$ cat config.mk
export PLATFORM = ihp-sg13g2
export DESIGN_NAME = boot_loader_ctrl
export DESIGN_NICKNAME = d
export VERILOG_FILES = /design/src/rtl/boot_loader_ctrl.sv
export SDC_FILE = /design/constraint.sdc
export NUM_CORES = 1
export LEC_CHECK = 0
export BUFFER_PORTS_ARGS = -buffer_cell sg13g2_buf_2
export CORE_UTILIZATION = 36
export CTS_CLUSTER_SIZE = 8
export DETAILED_ROUTE_END_ITERATION = 6
export GPL_TIMING_DRIVEN = 0
export HOLD_SLACK_MARGIN = 0.1
export MAX_ROUTING_LAYER = Metal4
export PLACE_DENSITY_LB_ADDON = 0.3
export SYNTH_ARGS = -nofsm -noshare
export SYNTH_HDL_FRONTEND = slang
export SYNTH_SLANG_ARGS = --single-unit
$ cat constraint.sdc
create_clock -name clk -period 2.9 [get_ports clk]
set_input_delay 0.29 -clock clk [delete_from_list [all_inputs] [get_ports clk]]
set_output_delay 0.29 -clock clk [all_outputs]
set_load 0.05 [all_outputs]
$ cat src/rtl/boot_loader_ctrl.sv
// Boot sequencer: holds the RV32I core in reset, streams a counted image into
// instruction memory word by word, verifies an XOR checksum, then releases the core.
module boot_loader_ctrl #(
    parameter int DEPTH = 512,
    parameter int AW    = $clog2(DEPTH)
) (
    input  logic          clk,
    input  logic          reset,
    input  logic          boot_req,
    input  logic [7:0]    rx_data,
    input  logic          rx_valid,
    output logic          rx_ready,
    output logic          imem_we,
    output logic [AW-1:0] imem_addr,
    output logic [31:0]   imem_wdata,
    output logic          cpu_reset,
    output logic          busy,
    output logic          done,
    output logic          error,
    output logic [15:0]   words_loaded
);

    typedef enum logic [2:0] {
        S_IDLE = 3'd0,
        S_HDR0 = 3'd1,
        S_HDR1 = 3'd2,
        S_DATA = 3'd3,
        S_CHK  = 3'd4,
        S_RUN  = 3'd5,
        S_ERR  = 3'd6
    } state_t;

    localparam logic [15:0] DEPTH_W = 16'(DEPTH);

    state_t      state_r;
    state_t      state_nxt_s;
    logic [7:0]  count_lo_r;
    logic [15:0] count_r;
    logic [1:0]  byte_idx_r;
    logic [15:0] word_cnt_r;
    logic [23:0] asm_r;
    logic [7:0]  chk_acc_r;
    logic        xfer_s;
    logic        start_s;
    logic        last_word_s;
    logic [15:0] hdr_count_s;
    logic [31:0] word_s;

    function automatic logic [7:0] xsum_next(input logic [7:0] acc, input logic [7:0] b);
        return acc ^ b;
    endfunction

    // Handshake, header and word-assembly helpers derived from current state.
    always_comb begin
        xfer_s      = rx_valid & rx_ready;
        start_s     = boot_req & ((state_r == S_IDLE) | (state_r == S_RUN) | (state_r == S_ERR));
        hdr_count_s = {rx_data, count_lo_r};
        last_word_s = (word_cnt_r == (count_r - 16'd1));
        word_s      = {rx_data, asm_r};
    end

    // Next-state logic.
    always_comb begin
        state_nxt_s = state_r;
        case (state_r)
            S_IDLE, S_RUN, S_ERR: begin
                if (boot_req) state_nxt_s = S_HDR0;
                else          state_nxt_s = state_r;
            end
            S_HDR0: begin
                if (xfer_s) state_nxt_s = S_HDR1;
                else        state_nxt_s = S_HDR0;
            end
            S_HDR1: begin
                if (xfer_s) begin
                    if ((hdr_count_s == 16'd0) || (hdr_count_s > DEPTH_W)) state_nxt_s = S_ERR;
                    else                                                   state_nxt_s = S_DATA;
                end else begin
                    state_nxt_s = S_HDR1;
                end
            end
            S_DATA: begin
                if (xfer_s && (byte_idx_r == 2'd3) && last_word_s) state_nxt_s = S_CHK;
                else                                               state_nxt_s = S_DATA;
            end
            S_CHK: begin
                if (xfer_s) begin
                    if (rx_data == chk_acc_r) state_nxt_s = S_RUN;
                    else                      state_nxt_s = S_ERR;
                end else begin
                    state_nxt_s = S_CHK;
                end
            end
            default: state_nxt_s = S_IDLE;
        endcase
    end

    // State register and status flags, registered from the next state so they align with it.
    always_ff @(posedge clk or negedge reset) begin
        if (!reset) begin
            state_r   <= S_IDLE;
            rx_ready  <= 1'b0;
            busy      <= 1'b0;
            done      <= 1'b0;
            error     <= 1'b0;
            cpu_reset <= 1'b1;
        end else begin
            state_r   <= state_nxt_s;
            rx_ready  <= (state_nxt_s == S_HDR0) | (state_nxt_s == S_HDR1) |
                         (state_nxt_s == S_DATA) | (state_nxt_s == S_CHK);
            busy      <= (state_nxt_s == S_HDR0) | (state_nxt_s == S_HDR1) |
                         (state_nxt_s == S_DATA) | (state_nxt_s == S_CHK);
            done      <= (state_nxt_s == S_RUN);
            error     <= (state_nxt_s == S_ERR);
            cpu_reset <= (state_nxt_s != S_RUN);
        end
    end

    // Byte capture, word assembly, checksum accumulation and the memory write port.
    always_ff @(posedge clk or negedge reset) begin
        if (!reset) begin
            count_lo_r   <= 8'd0;
            count_r      <= 16'd0;
            byte_idx_r   <= 2'd0;
            word_cnt_r   <= 16'd0;
            asm_r        <= 24'd0;
            chk_acc_r    <= 8'd0;
            imem_we      <= 1'b0;
            imem_addr    <= '0;
            imem_wdata   <= 32'd0;
            words_loaded <= 16'd0;
        end else begin
            imem_we <= 1'b0;
            if (start_s) begin
                byte_idx_r   <= 2'd0;
                word_cnt_r   <= 16'd0;
                words_loaded <= 16'd0;
                chk_acc_r    <= 8'd0;
            end else if (xfer_s) begin
                case (state_r)
                    S_HDR0: count_lo_r <= rx_data;
                    S_HDR1: count_r    <= hdr_count_s;
                    S_DATA: begin
                        chk_acc_r  <= xsum_next(chk_acc_r, rx_data);
                        byte_idx_r <= byte_idx_r + 2'd1;
                        if (byte_idx_r == 2'd3) begin
                            imem_we      <= 1'b1;
                            imem_addr    <= word_cnt_r[AW-1:0];
                            imem_wdata   <= word_s;
                            words_loaded <= words_loaded + 16'd1;
                            word_cnt_r   <= word_cnt_r + 16'd1;
                        end else begin
                            asm_r <= {rx_data, asm_r[23:8]};
                        end
                    end
                    default: begin
                        count_lo_r <= count_lo_r;
                    end
                endcase
            end
        end
    end

endmodule

==> key figures, run 1 <==
Worst setup path
  • Slowest stage delay, CP: 0.30 ns
  • Reg2reg start: busy$_DFF_PN0_
  • Startpoint class of the critical path: flip-flop
  • Cell Chain, Critical Path: nand2_1 > nor3_2 > buf_4 > buf_1 > buf_2 > buf_1 > buf_1 > buf_1 > mux2_1
  • CP Data Arrival Time: 2.38 ns
  • Worst setup path startpoint: busy$_DFF_PN0_
  • CP max FO: 8
  • Crit path kind: flip-flop to flip-flop
  • CP most frequent cell: buf_1
  • CP Capture Type: flip-flop
  • Crit-path slowest cell: nand2_1
  • Crit path required time: 3.15 ns

Outcome
  • Status: finished with violations
  • Failing checks: fanout limit

Power
  • Lkg Pwr: 1210 nW
  • PwrDens: 485 mW/mm2
  • Total power: 6.96 mW
  • VDD IR-drop max: 4530 uV

CTS
  • Clk Latency, worst-skew pair: 0.37 ns
  • Post-cts repair resize count: 0
  • CTS sink count: 139
  • CTS root buf: buf_8
  • H-tree Lvls: 5
  • Total CTS buffers: 49
  • Clock tree from TritonCTS: built
  • Clk buf depth: 3
  • Setup Fix Bufs, Post-CTS: 0
  • Clock slew at reported path FFs: 0.03 ns
  • Hold_buf cts: 0

Die
  • N_taps: 0
  • Starting density of the core: 0.369
  • Floorplan die width: 217 um
  • Die H: 217 um
  • I/O pin cnt: 75
  • Std-Cell Rows: 47
  • Core area: 0.0321 mm2
  • Die area: 0.0469 mm2

Timing
  • Fin crit share: 0.736
  • Max-slew headroom: 0.850
  • Setup ws final: 0.765 ns
  • FMAX: 468 MHz
  • Least-Margin Pin Slew: 0.377 ns
  • Setup Skew: 0.00558 ns
  • Final setup TNS: 0 ns
  • Crit path time final: 2.13 ns
  • Final hold vios: 0
  • RSZ-0062 raised after global routing: false
  • Final Slew Violations: 0
  • Max-fanout violation count: 1
  • # setup viols final: 0

Logic synthesis
  • #FFs+latches synth: 139
  • Post-synth top area share: 0.574
  • Post-Synthesis Net Count: 588
  • Cell variety after synth: 32
  • Syn Inst Count: 576
  • Top FF cell, synth: dfrbpq_1
  • Top cell type by total area after synthesis: dfrbpq_1
  • Synth top area cells: dfrbpq_1 57%, mux2_1 13%, xor2_1 3.4%, xnor2_1 3.3%, nor2_1 3.2%
  • Mapped cell area: 0.0119 mm2
  • Ys Warns: 1
  • Post-synthesis sequential area ratio: 0.574
  • Syn avg cell area: 20.6 um2

Final layout
  • Area grow syn2layout: 20.8%
  • # diodes: 0
  • NumNets Final: 748
  • Fillers: 1864
  • Proportion of layout cells with a drive suffix above 1: 0.172

Detailed routing
  • Remaining antenna violation count: 0
  • Total wire length: 22600 um
  • First-pass detailed-route iteration total: 4
  • Drt drc: 0
  • Vias: 4622
  • DR WL/cell: 30.3 um
  • Vias/cell: 6.20
  • DRT iter0 DRCs: 207

Global route
  • Initial antenna violation count: 0
  • Total track usage: 0.0908
  • Pin count of the biggest net entering global routing: 17
  • Congestion Overflow GR: 0
  • First-pass GRT wire length: 35400 um
  • Vias in the first global route: 5049

Placement
  • Post-Place Worst Slack: 0.515 ns
  • Final GP Congestion: 0.593
  • PortBufs: 65
  • Post-DP HPWL: 16700 um

Hold path
  • Hold_sp: rx_valid
  • Worst min path class: primary input to flip-flop

Run
  • Max Cap Viol: 0
[cell families (layout without fill, tap and decap cells)]
logic type,after synthesis,after routing,synth area share
simple gates,183,183,0.143
mux,89,89,0.136
flops,139,139,0.574
xor+xnor,55,55,0.0673
compound gates,51,51,0.0410
buf+inv,59,228,0.0390
[metal layers]
layer | wire (um) | up-vias | GRT usage
Metal1 | - | 2429 | -
Metal2 | 12400 | 2144 | 0.163
Metal3 | 9820 | 49 | 0.104
Metal4 | 329 | 0 | 0.00121
Metal5 | 0 | - | -
[cells in the mapped netlist, types with 6 or more instances]
| master | count |
|---|---|
| a21oi_1 | 7 |
| and2_1 | 9 |
| and3_1 | 6 |
| and4_1 | 7 |
| buf_1 | 33 |
| dfrbpq_1 | 139 |
| inv_1 | 16 |
| mux2_1 | 88 |
| nand2_1 | 22 |
| nand2b_1 | 8 |
| nand3_1 | 18 |
| nand4_1 | 12 |
| nor2_1 | 53 |
| nor2b_1 | 11 |
| nor3_1 | 11 |
| nor4_1 | 8 |
| o21ai_1 | 36 |
| xnor2_1 | 27 |
| xor2_1 | 28 |
[layout make-up]
| class | count | area (um2) | share of cell area |
|---|---|---|---|
| flip-flops and latches | 139 | 6810 | 0.475 |
| multi-input cells | 378 | 4590 | 0.320 |
| clock buffers | 49 | 1500 | 0.105 |
| repair buffers | 109 | 909 | 0.0634 |
| plain buffers | 43 | 376 | 0.0262 |
| inverters | 16 | 87.1 | 0.00607 |
| clock inverters | 11 | 59.9 | 0.00418 |
[power breakdown]
group / switching (mW) / internal [mW]
Clock: 0.696 / 1.64
Sequential: 0.190 / 3.21
Combinational: 0.743 / 0.472
[registers in the layout, summed over array words and instances (netlist names)]
| signal | flops |
|---|---|
| words_loaded | 16 |
| chk_acc_r | 8 |
| imem_addr | 9 |
| busy | 1 |
| asm_r | 24 |
| count_lo_r | 8 |
| error | 1 |
| byte_idx_r | 2 |
| imem_wdata | 32 |
| cpu_reset | 1 |
| done | 1 |
| word_cnt_r | 16 |
| state_r | 3 |
| imem_we | 1 |
| count_r | 16 |
[worst max-delay path, delay by kind of cell, from the launching register on]
| kind | cells | cell delay, ns |
|---|---|---|
| buf+inv | 6 | 1.09 |
| mux | 1 | 0.23 |
| flops | 1 | 0.21 |
| simple gates | 2 | 0.45 |
[placed cells by master (no fill, tap or decap)]
cell type,n
and4_1,7
nor2b_1,11
nand4_1,12
buf_16,16
mux2_1,88
a21oi_1,7
and3_1,6
and2_1,9
a21o_1,3
buf_2,70
buf_1,77
nor4_1,8
inv_1,27
nand3_1,18
buf_4,3
nor3_2,1
or4_1,2
xnor2_1,27
dfrbpq_1,139
xor2_1,28
buf_8,35
nand2b_1,8
nor3_1,11
or3_1,3
nand3b_1,5
a221oi_1,1
o21ai_1,36
nand2_1,22
nor2_1,53
mux2_2,1
nor4_2,2
a22oi_1,4
or2_1,5
[per-stage QoR]
step	cells	hold WS, ns	utilization	cell area, um2
2_1_floorplan	576	0.273	-	11900
3_3_place_gp	641	0.297	0.387	12500
3_5_place_dp	685	0.300	0.397	12800
4_1_cts	745	0.205	0.446	14300
5_1_grt	745	0.223	0.446	14300
6_report	745	0.231	0.446	14300
[final timing paths]
| kind | endpoint | depth (start not counted) | slack, ns |
|---|---|---|---|
| setup / recovery | imem_wdata[30]$_DFFE_PN0P_ | 9 | 0.77 |
| hold / removal | busy$_DFF_PN0_ | 4 | 0.23 |
| setup reg to reg | imem_wdata[30]$_DFFE_PN0P_ | 9 | 0.77 |
| hold reg to reg | count_r[6]$_DFFE_PN0P_ | 2 | 0.30 |
| max in group asynchronous | count_r[13]$_DFFE_PN0P_ | 5 | 1.86 |
| min in group asynchronous | imem_wdata[3]$_DFFE_PN0P_ | 2 | 0.36 |
(Power assumes the default switching activity.)
==> run 2, diff against run 1 <==
==> constraint.sdc (replaced) <==
create_clock -name clk -period 2.2 [get_ports clk]
set_input_delay 0.22 -clock clk [delete_from_list [all_inputs] [get_ports clk]]
set_output_delay 0.22 -clock clk [all_outputs]
set_load 0.05 [all_outputs]
==> key figures, run 2 (synthesis gave the netlist of run 1 again) <==
Final layout
  • Fin cells: 745
  • Proportion of layout cells with a drive suffix above 1: 0.174
  • Fin area: 0.0143 mm2
  • Commonest non-fill, non-tap cell in the layout: dfrbpq_1
  • # diodes: 0
  • Most frequent cells in the layout: 139 x dfrbpq_1, 88 x mux2_1, 76 x buf_1
  • Post-layout util: 0.446
  • Largest register FFs: 32
  • NumNets Final: 748
  • Fillers: 1867
  • Biggest register: imem_wdata
  • Area grow syn2layout: 20.9%
  • Biggest regs: imem_wdata (32), asm_r (24)

Placement
  • Post-Place Worst Slack: -0.115 ns
  • Final GP Congestion: 0.593
  • Dpl cell area: 0.0128 mm2
  • Placed insts: 685
  • PortBufs: 65
  • Post-DP HPWL: 16700 um

Worst setup path
  • CP max FO: 8
  • CP Data Arrival Time: 2.20 ns
  • Crit path kind: flip-flop to flip-flop
  • CP Capture Type: flip-flop
  • Crit path required time: 2.45 ns
  • Startpoint class of the critical path: flip-flop

Timing
  • Setup Skew: 0.00554 ns
  • Final setup TNS: 0 ns
  • Least-Margin Pin Slew: 0.385 ns
  • Final hold vios: 0
  • Final Slew Violations: 0
  • Max-slew headroom: 0.846
  • FMAX: 512 MHz
  • RSZ-0062 raised after global routing: false
  • Hold WS: 0.164 ns
  • Max-fanout violation count: 1
  • Crit path time final: 1.95 ns
  • # setup viols final: 0
  • Setup ws final: 0.248 ns
  • Fin crit share: 0.887

CTS
  • Setup Fix Bufs, Post-CTS: 0
  • Clk Latency, worst-skew pair: 0.37 ns
  • CTS sink count: 139
  • Total CTS buffers: 49
  • H-tree Lvls: 5
  • Clock slew at reported path FFs: 0.03 ns
  • Clk buf depth: 3
  • Hold_buf cts: 0
  • CTS root buf: buf_8
  • Clock tree from TritonCTS: built

Power
  • Comb pwr share: 0.175
  • Power share of the clock group: 0.336
  • Total power: 9.18 mW
  • Sw power: 2.15 mW
  • Int Pwr: 7.03 mW
  • PwrDens: 640 mW/mm2
  • Lkg Pwr: 1210 nW
  • Switching share of total power: 0.234
  • Seq pwr share: 0.489
  • VDD IR-drop max: 5970 uV

Detailed routing
  • DR WL Metal4: 349 um
  • DRT iter0 DRCs: 217
  • Vias: 4622
  • Remaining antenna violation count: 0
  • Vias/cell: 6.20
  • Drt drc: 0
  • Total wire length: 22600 um
  • Metal3 WL: 9830 um
  • Wl on Metal2: 12400 um
  • First-pass detailed-route iteration total: 4
  • DR WL/cell: 30.4 um

Die
  • Starting density of the core: 0.369
  • Std-Cell Rows: 47
  • Floorplan die width: 217 um
  • N_taps: 0
  • I/O pin cnt: 75
  • Die area: 0.0469 mm2
  • Die H: 217 um
  • Core area: 0.0321 mm2

Global route
  • Pin count of the biggest net entering global routing: 17
  • Total track usage: 0.0909
  • Initial antenna violation count: 0
  • Congestion Overflow GR: 0
  • First-pass GRT wire length: 35400 um
  • Vias in the first global route: 5053

Hold path
  • Worst min path class: primary input to flip-flop

Outcome
  • Failing checks: fanout limit
  • Status: finished with violations

Run
  • Max Cap Viol: 0
-- run 2: power by group through the flow --
stage	Sequential (mW)	Combinational (mW)	Clock (mW)
CTS	4.50	1.63	3.12
floorplan	5.04	0.565	0
global placement	4.52	1.59	0
finish	4.49	1.60	3.09
detailed placement	4.52	1.63	0
global route	4.55	1.71	3.25
-- run 2: worst max-delay path: stages (launching register included) --
cell and delay (ns):
dfrbpq_1 0.17, buf_4 0.09, nand3b_1 0.08, buf_2 0.15, nor3_2 0.10, buf_4 0.12, buf_1 0.16, buf_2 0.14
buf_1 0.20, buf_1 0.16, buf_1 0.24, mux2_1 0.22
-- run 2: layout make-up --
cell class / instances / area (um2) / area share
flip-flops and latches: 139 / 6810 / 0.475
multi-input cells: 378 / 4600 / 0.321
clock buffers: 49 / 1500 / 0.105
repair buffers: 109 / 911 / 0.0635
plain buffers: 43 / 376 / 0.0262
inverters: 16 / 87.1 / 0.00607
clock inverters: 11 / 59.9 / 0.00417
-- run 2: path summary, 6_finish.rpt --
path	from	to	slack (ns)	cells after the start
min in group asynchronous	reset	imem_wdata[3]$_DFFE_PN0P_	0.29	2
worst min register to register	count_lo_r[6]$_DFFE_PN0P_	count_r[6]$_DFFE_PN0P_	0.30	2
worst max-delay path	state_r[0]$_DFF_PN0_	imem_wdata[18]$_DFFE_PN0P_	0.25	11
worst max register to register	state_r[0]$_DFF_PN0_	imem_wdata[18]$_DFFE_PN0P_	0.25	11
worst min-delay path	rx_data[0]	count_r[8]$_DFFE_PN0P_	0.16	3
max in group asynchronous	reset	count_r[13]$_DFFE_PN0P_	1.23	5
-- run 2: what timing repair did --
item / in CTS / in global routing
resized for setup: 1 / 1
hold endpoints to repair: 0 / 0
setup endpoints to repair: 8 / 8
-- run 2: routing by layer --
layer | global-route usage | up-vias | part of all wire
Metal1 | - | 2430 | -
Metal3 | 0.104 | 44 | 0.43
Metal4 | 0.00121 | 0 | 0.015
Metal2 | 0.163 | 2148 | 0.55
Metal5 | - | - | 0
==> run 3, diff against run 2 <==
--- a/config.mk
+++ b/config.mk
@@ -5,6 +5,7 @@
 export SDC_FILE = /design/constraint.sdc
 export NUM_CORES = 1
 export LEC_CHECK = 0
+export ABC_AREA = 1
 export BUFFER_PORTS_ARGS = -buffer_cell sg13g2_buf_2
 export CORE_UTILIZATION = 36
 export CTS_CLUSTER_SIZE = 8
==> key figures, run 3 <==
Outcome
  • Status: finished with violations
  • Failing checks: fanout limit

Final layout
  • NumNets Final: 877
  • Fillers: 1858
  • Reg area: 0.00681 mm2
  • Area grow syn2layout: 23.3%
  • Proportion of layout cells with a drive suffix above 1: 0.178
  • Most frequent cells in the layout: 139 x dfrbpq_1, 104 x inv_1, 104 x nand2_1
  • Fin cells: 874
  • Biggest regs: imem_wdata (32), asm_r (24)
  • Commonest non-fill, non-tap cell in the layout: dfrbpq_1
  • Largest register FFs: 32
  • # diodes: 0
  • Area of the multi-input gates: 0.00391 mm2
  • Biggest register: imem_wdata

Power
  • Lkg Pwr: 1130 nW
  • VDD IR-drop max: 10900 uV
  • Comb pwr share: 0.206
  • PwrDens: 710 mW/mm2
  • Switching share of total power: 0.260
  • Power share of the clock group: 0.309
  • Sw power: 2.59 mW
  • Int Pwr: 7.38 mW
  • Seq pwr share: 0.485

Die
  • Core area: 0.0309 mm2
  • Std-Cell Rows: 46
  • Starting density of the core: 0.369
  • Die area: 0.0453 mm2
  • N_taps: 0
  • Floorplan die width: 213 um
  • I/O pin cnt: 75
  • Die H: 213 um

Timing
  • Fin crit share: 0.906
  • Max-slew headroom: 0.893
  • Final Slew Violations: 0
  • Crit path time final: 1.99 ns
  • Max-fanout violation count: 1
  • # setup viols final: 0
  • Final setup TNS: 0 ns
  • Least-Margin Pin Slew: 0.269 ns
  • Setup ws final: 0.207 ns
  • FMAX: 502 MHz
  • Setup Skew: 0.0195 ns
  • Final hold vios: 0
  • RSZ-0062 raised after global routing: false

Detailed routing
  • Remaining antenna violation count: 0
  • DRT iter0 DRCs: 111
  • Vias: 4935
  • Vias/cell: 5.65
  • DR WL/cell: 25.2 um
  • Drt drc: 0
  • First-pass detailed-route iteration total: 4
  • Total wire length: 22000 um

Global route
  • First-pass GRT wire length: 34800 um
  • Congestion Overflow GR: 0
  • Pin count of the biggest net entering global routing: 17
  • Total track usage: 0.0929
  • Initial antenna violation count: 0
  • Vias in the first global route: 5308

Logic synthesis
  • Post-synth top area share: 0.597
  • Mapped cell area: 0.0114 mm2
  • Top cell type by total area after synthesis: dfrbpq_1
  • Ys Warns: 1
  • Syn Inst Count: 688
  • Top FF cell, synth: dfrbpq_1
  • #FFs+latches synth: 139
  • Synth top area cells: dfrbpq_1 60%, nand2_1 6.7%, nor2_1 5.3%, o21ai_1 4.9%, inv_1 4.4%
  • Cell variety after synth: 27
  • Syn avg cell area: 16.6 um2
  • Post-synthesis sequential area ratio: 0.597
  • Post-Synthesis Net Count: 700
  • Most common cell in the synthesized netlist: dfrbpq_1
  • Synth top cells by count: 139 x dfrbpq_1, 106 x nand2_1, 93 x inv_1, 84 x nor2_1, 61 x o21ai_1

Hold path
  • Worst min path class: primary input to flip-flop

Placement
  • PortBufs: 74
  • Post-Place Worst Slack: 0.0255 ns
  • Post-DP HPWL: 16700 um
  • Placed insts: 810
  • Final GP Congestion: 0.572

Worst setup path
  • CP Data Arrival Time: 2.24 ns
  • Crit path kind: flip-flop to flip-flop
  • CP Capture Type: flip-flop
  • CP max FO: 5
  • Crit path required time: 2.45 ns
  • Startpoint class of the critical path: flip-flop

CTS
  • Total CTS buffers: 49
  • CTS sink count: 139
  • Clk buf depth: 3
  • Clk Latency, worst-skew pair: 0.38 ns
  • Clock tree from TritonCTS: built
  • CTS root buf: buf_8
  • H-tree Lvls: 5
  • Clock slew at reported path FFs: 0.02 ns

Run
  • Max Cap Viol: 0
==> run 3: cell types whose count changed after synthesis, sizes merged, moves of 8 or more <==
cell	change
buf	-19
nand2	+94
o21ai	+25
nor3	+27
and2	-8
xor2	-19
mux2	-81
xnor2	-13
a21oi	+35
nor2	+37
inv	+80
==> run 3: cells by family (layout without fill, tap and decap cells) <==
family / after synthesis / in the layout / synth area share
AO/OA/AOI/OAI: 108 / 108 / 0.0879
XOR/XNOR: 23 / 23 / 0.0293
buffers and inverters: 120 / 306 / 0.0616
flip-flops: 139 / 139 / 0.597
multiplexers: 8 / 8 / 0.0127
AND/OR/NAND/NOR: 290 / 290 / 0.211
==> run 3: repair_timing <==
action	4_1_cts	5_1_grt
resized for setup	0	4
hold buffers	0	0
setup buffers	0	4
setup endpoints to repair	0	8
==> run 3: per-layer routing <==
layer   vias up  wire length, um  GRT usage
Metal1     2692                -          -
Metal2     2219            11300      0.157
Metal3       24            10500      0.115
Metal4        0              157          0
Metal5        -                0          -
==> run 3: path summary, 6_finish.rpt <==
path	start	end	slack, ns	cells past startpoint
min in group asynchronous	reset	state_r[1]$_DFF_PN0_	0.22	2
hold reg to reg	words_loaded[15]$_DFFE_PN0P_	words_loaded[15]$_DFFE_PN0P_	0.28	1
setup reg to reg	state_r[1]$_DFF_PN0_	word_cnt_r[15]$_DFFE_PN0P_	0.21	17
max in group asynchronous	reset	imem_addr[0]$_DFFE_PN0P_	1.22	5
hold / removal	rx_data[3]	chk_acc_r[3]$_DFFE_PN0P_	0.12	4
setup / recovery	state_r[1]$_DFF_PN0_	word_cnt_r[15]$_DFFE_PN0P_	0.21	17
==> run 3: layout make-up <==
class / count / area share
Timing Repair Buffer: 126 / 0.0762
Inverter: 96 / 0.0376
Sequential cell: 139 / 0.485
Clock inverter: 11 / 0.00426
Buffer: 24 / 0.0124
Multi-Input combinational cell: 429 / 0.278
Clock buffer: 49 / 0.107
==> run 3: worst max-delay path, cell delays in order, from the launching register on <==
cell	delay (ns)
dfrbpq_1	0.22
nand2_2	0.09
nor2_2	0.10
nand2_2	0.07
nor2_2	0.11
nand2_2	0.08
nor3_2	0.12
nand2_2	0.10
nor4_2	0.17
nand2_2	0.10
nor3_2	0.16
nand2_2	0.10
nor3_2	0.11
and2_1	0.14
nand2_2	0.05
inv_1	0.05
nor2_1	0.03
nor3_1	0.07
==> run 3: power by group through the flow <==
stage | clock, mW | sequential, mW | combinational (mW)
after floorplan | 0 | 5.27 | 1.00
after global placement | 0 | 4.86 | 2.00
after detailed placement | 0 | 4.87 | 2.06
after CTS | 3.11 | 4.84 | 2.08
after global routing | 3.24 | 4.91 | 2.30
final | 3.08 | 4.84 | 2.06
==> run 3: metrics by stage <==
| step | cell area, um2 | total power, mW | hold WS (ns) | utilization |
|---|---|---|---|---|
| 2_1_floorplan | 11400 | 6.27 | 0.268 | - |
| 3_3_place_gp | 12100 | 6.86 | 0.277 | 0.391 |
| 3_5_place_dp | 12400 | 6.93 | 0.279 | 0.402 |
| 4_1_cts | 14000 | 10.0 | 0.102 | 0.453 |
| 5_1_grt | 14100 | 10.4 | 0.130 | 0.455 |
| 6_report | 14100 | 9.98 | 0.125 | 0.455 |
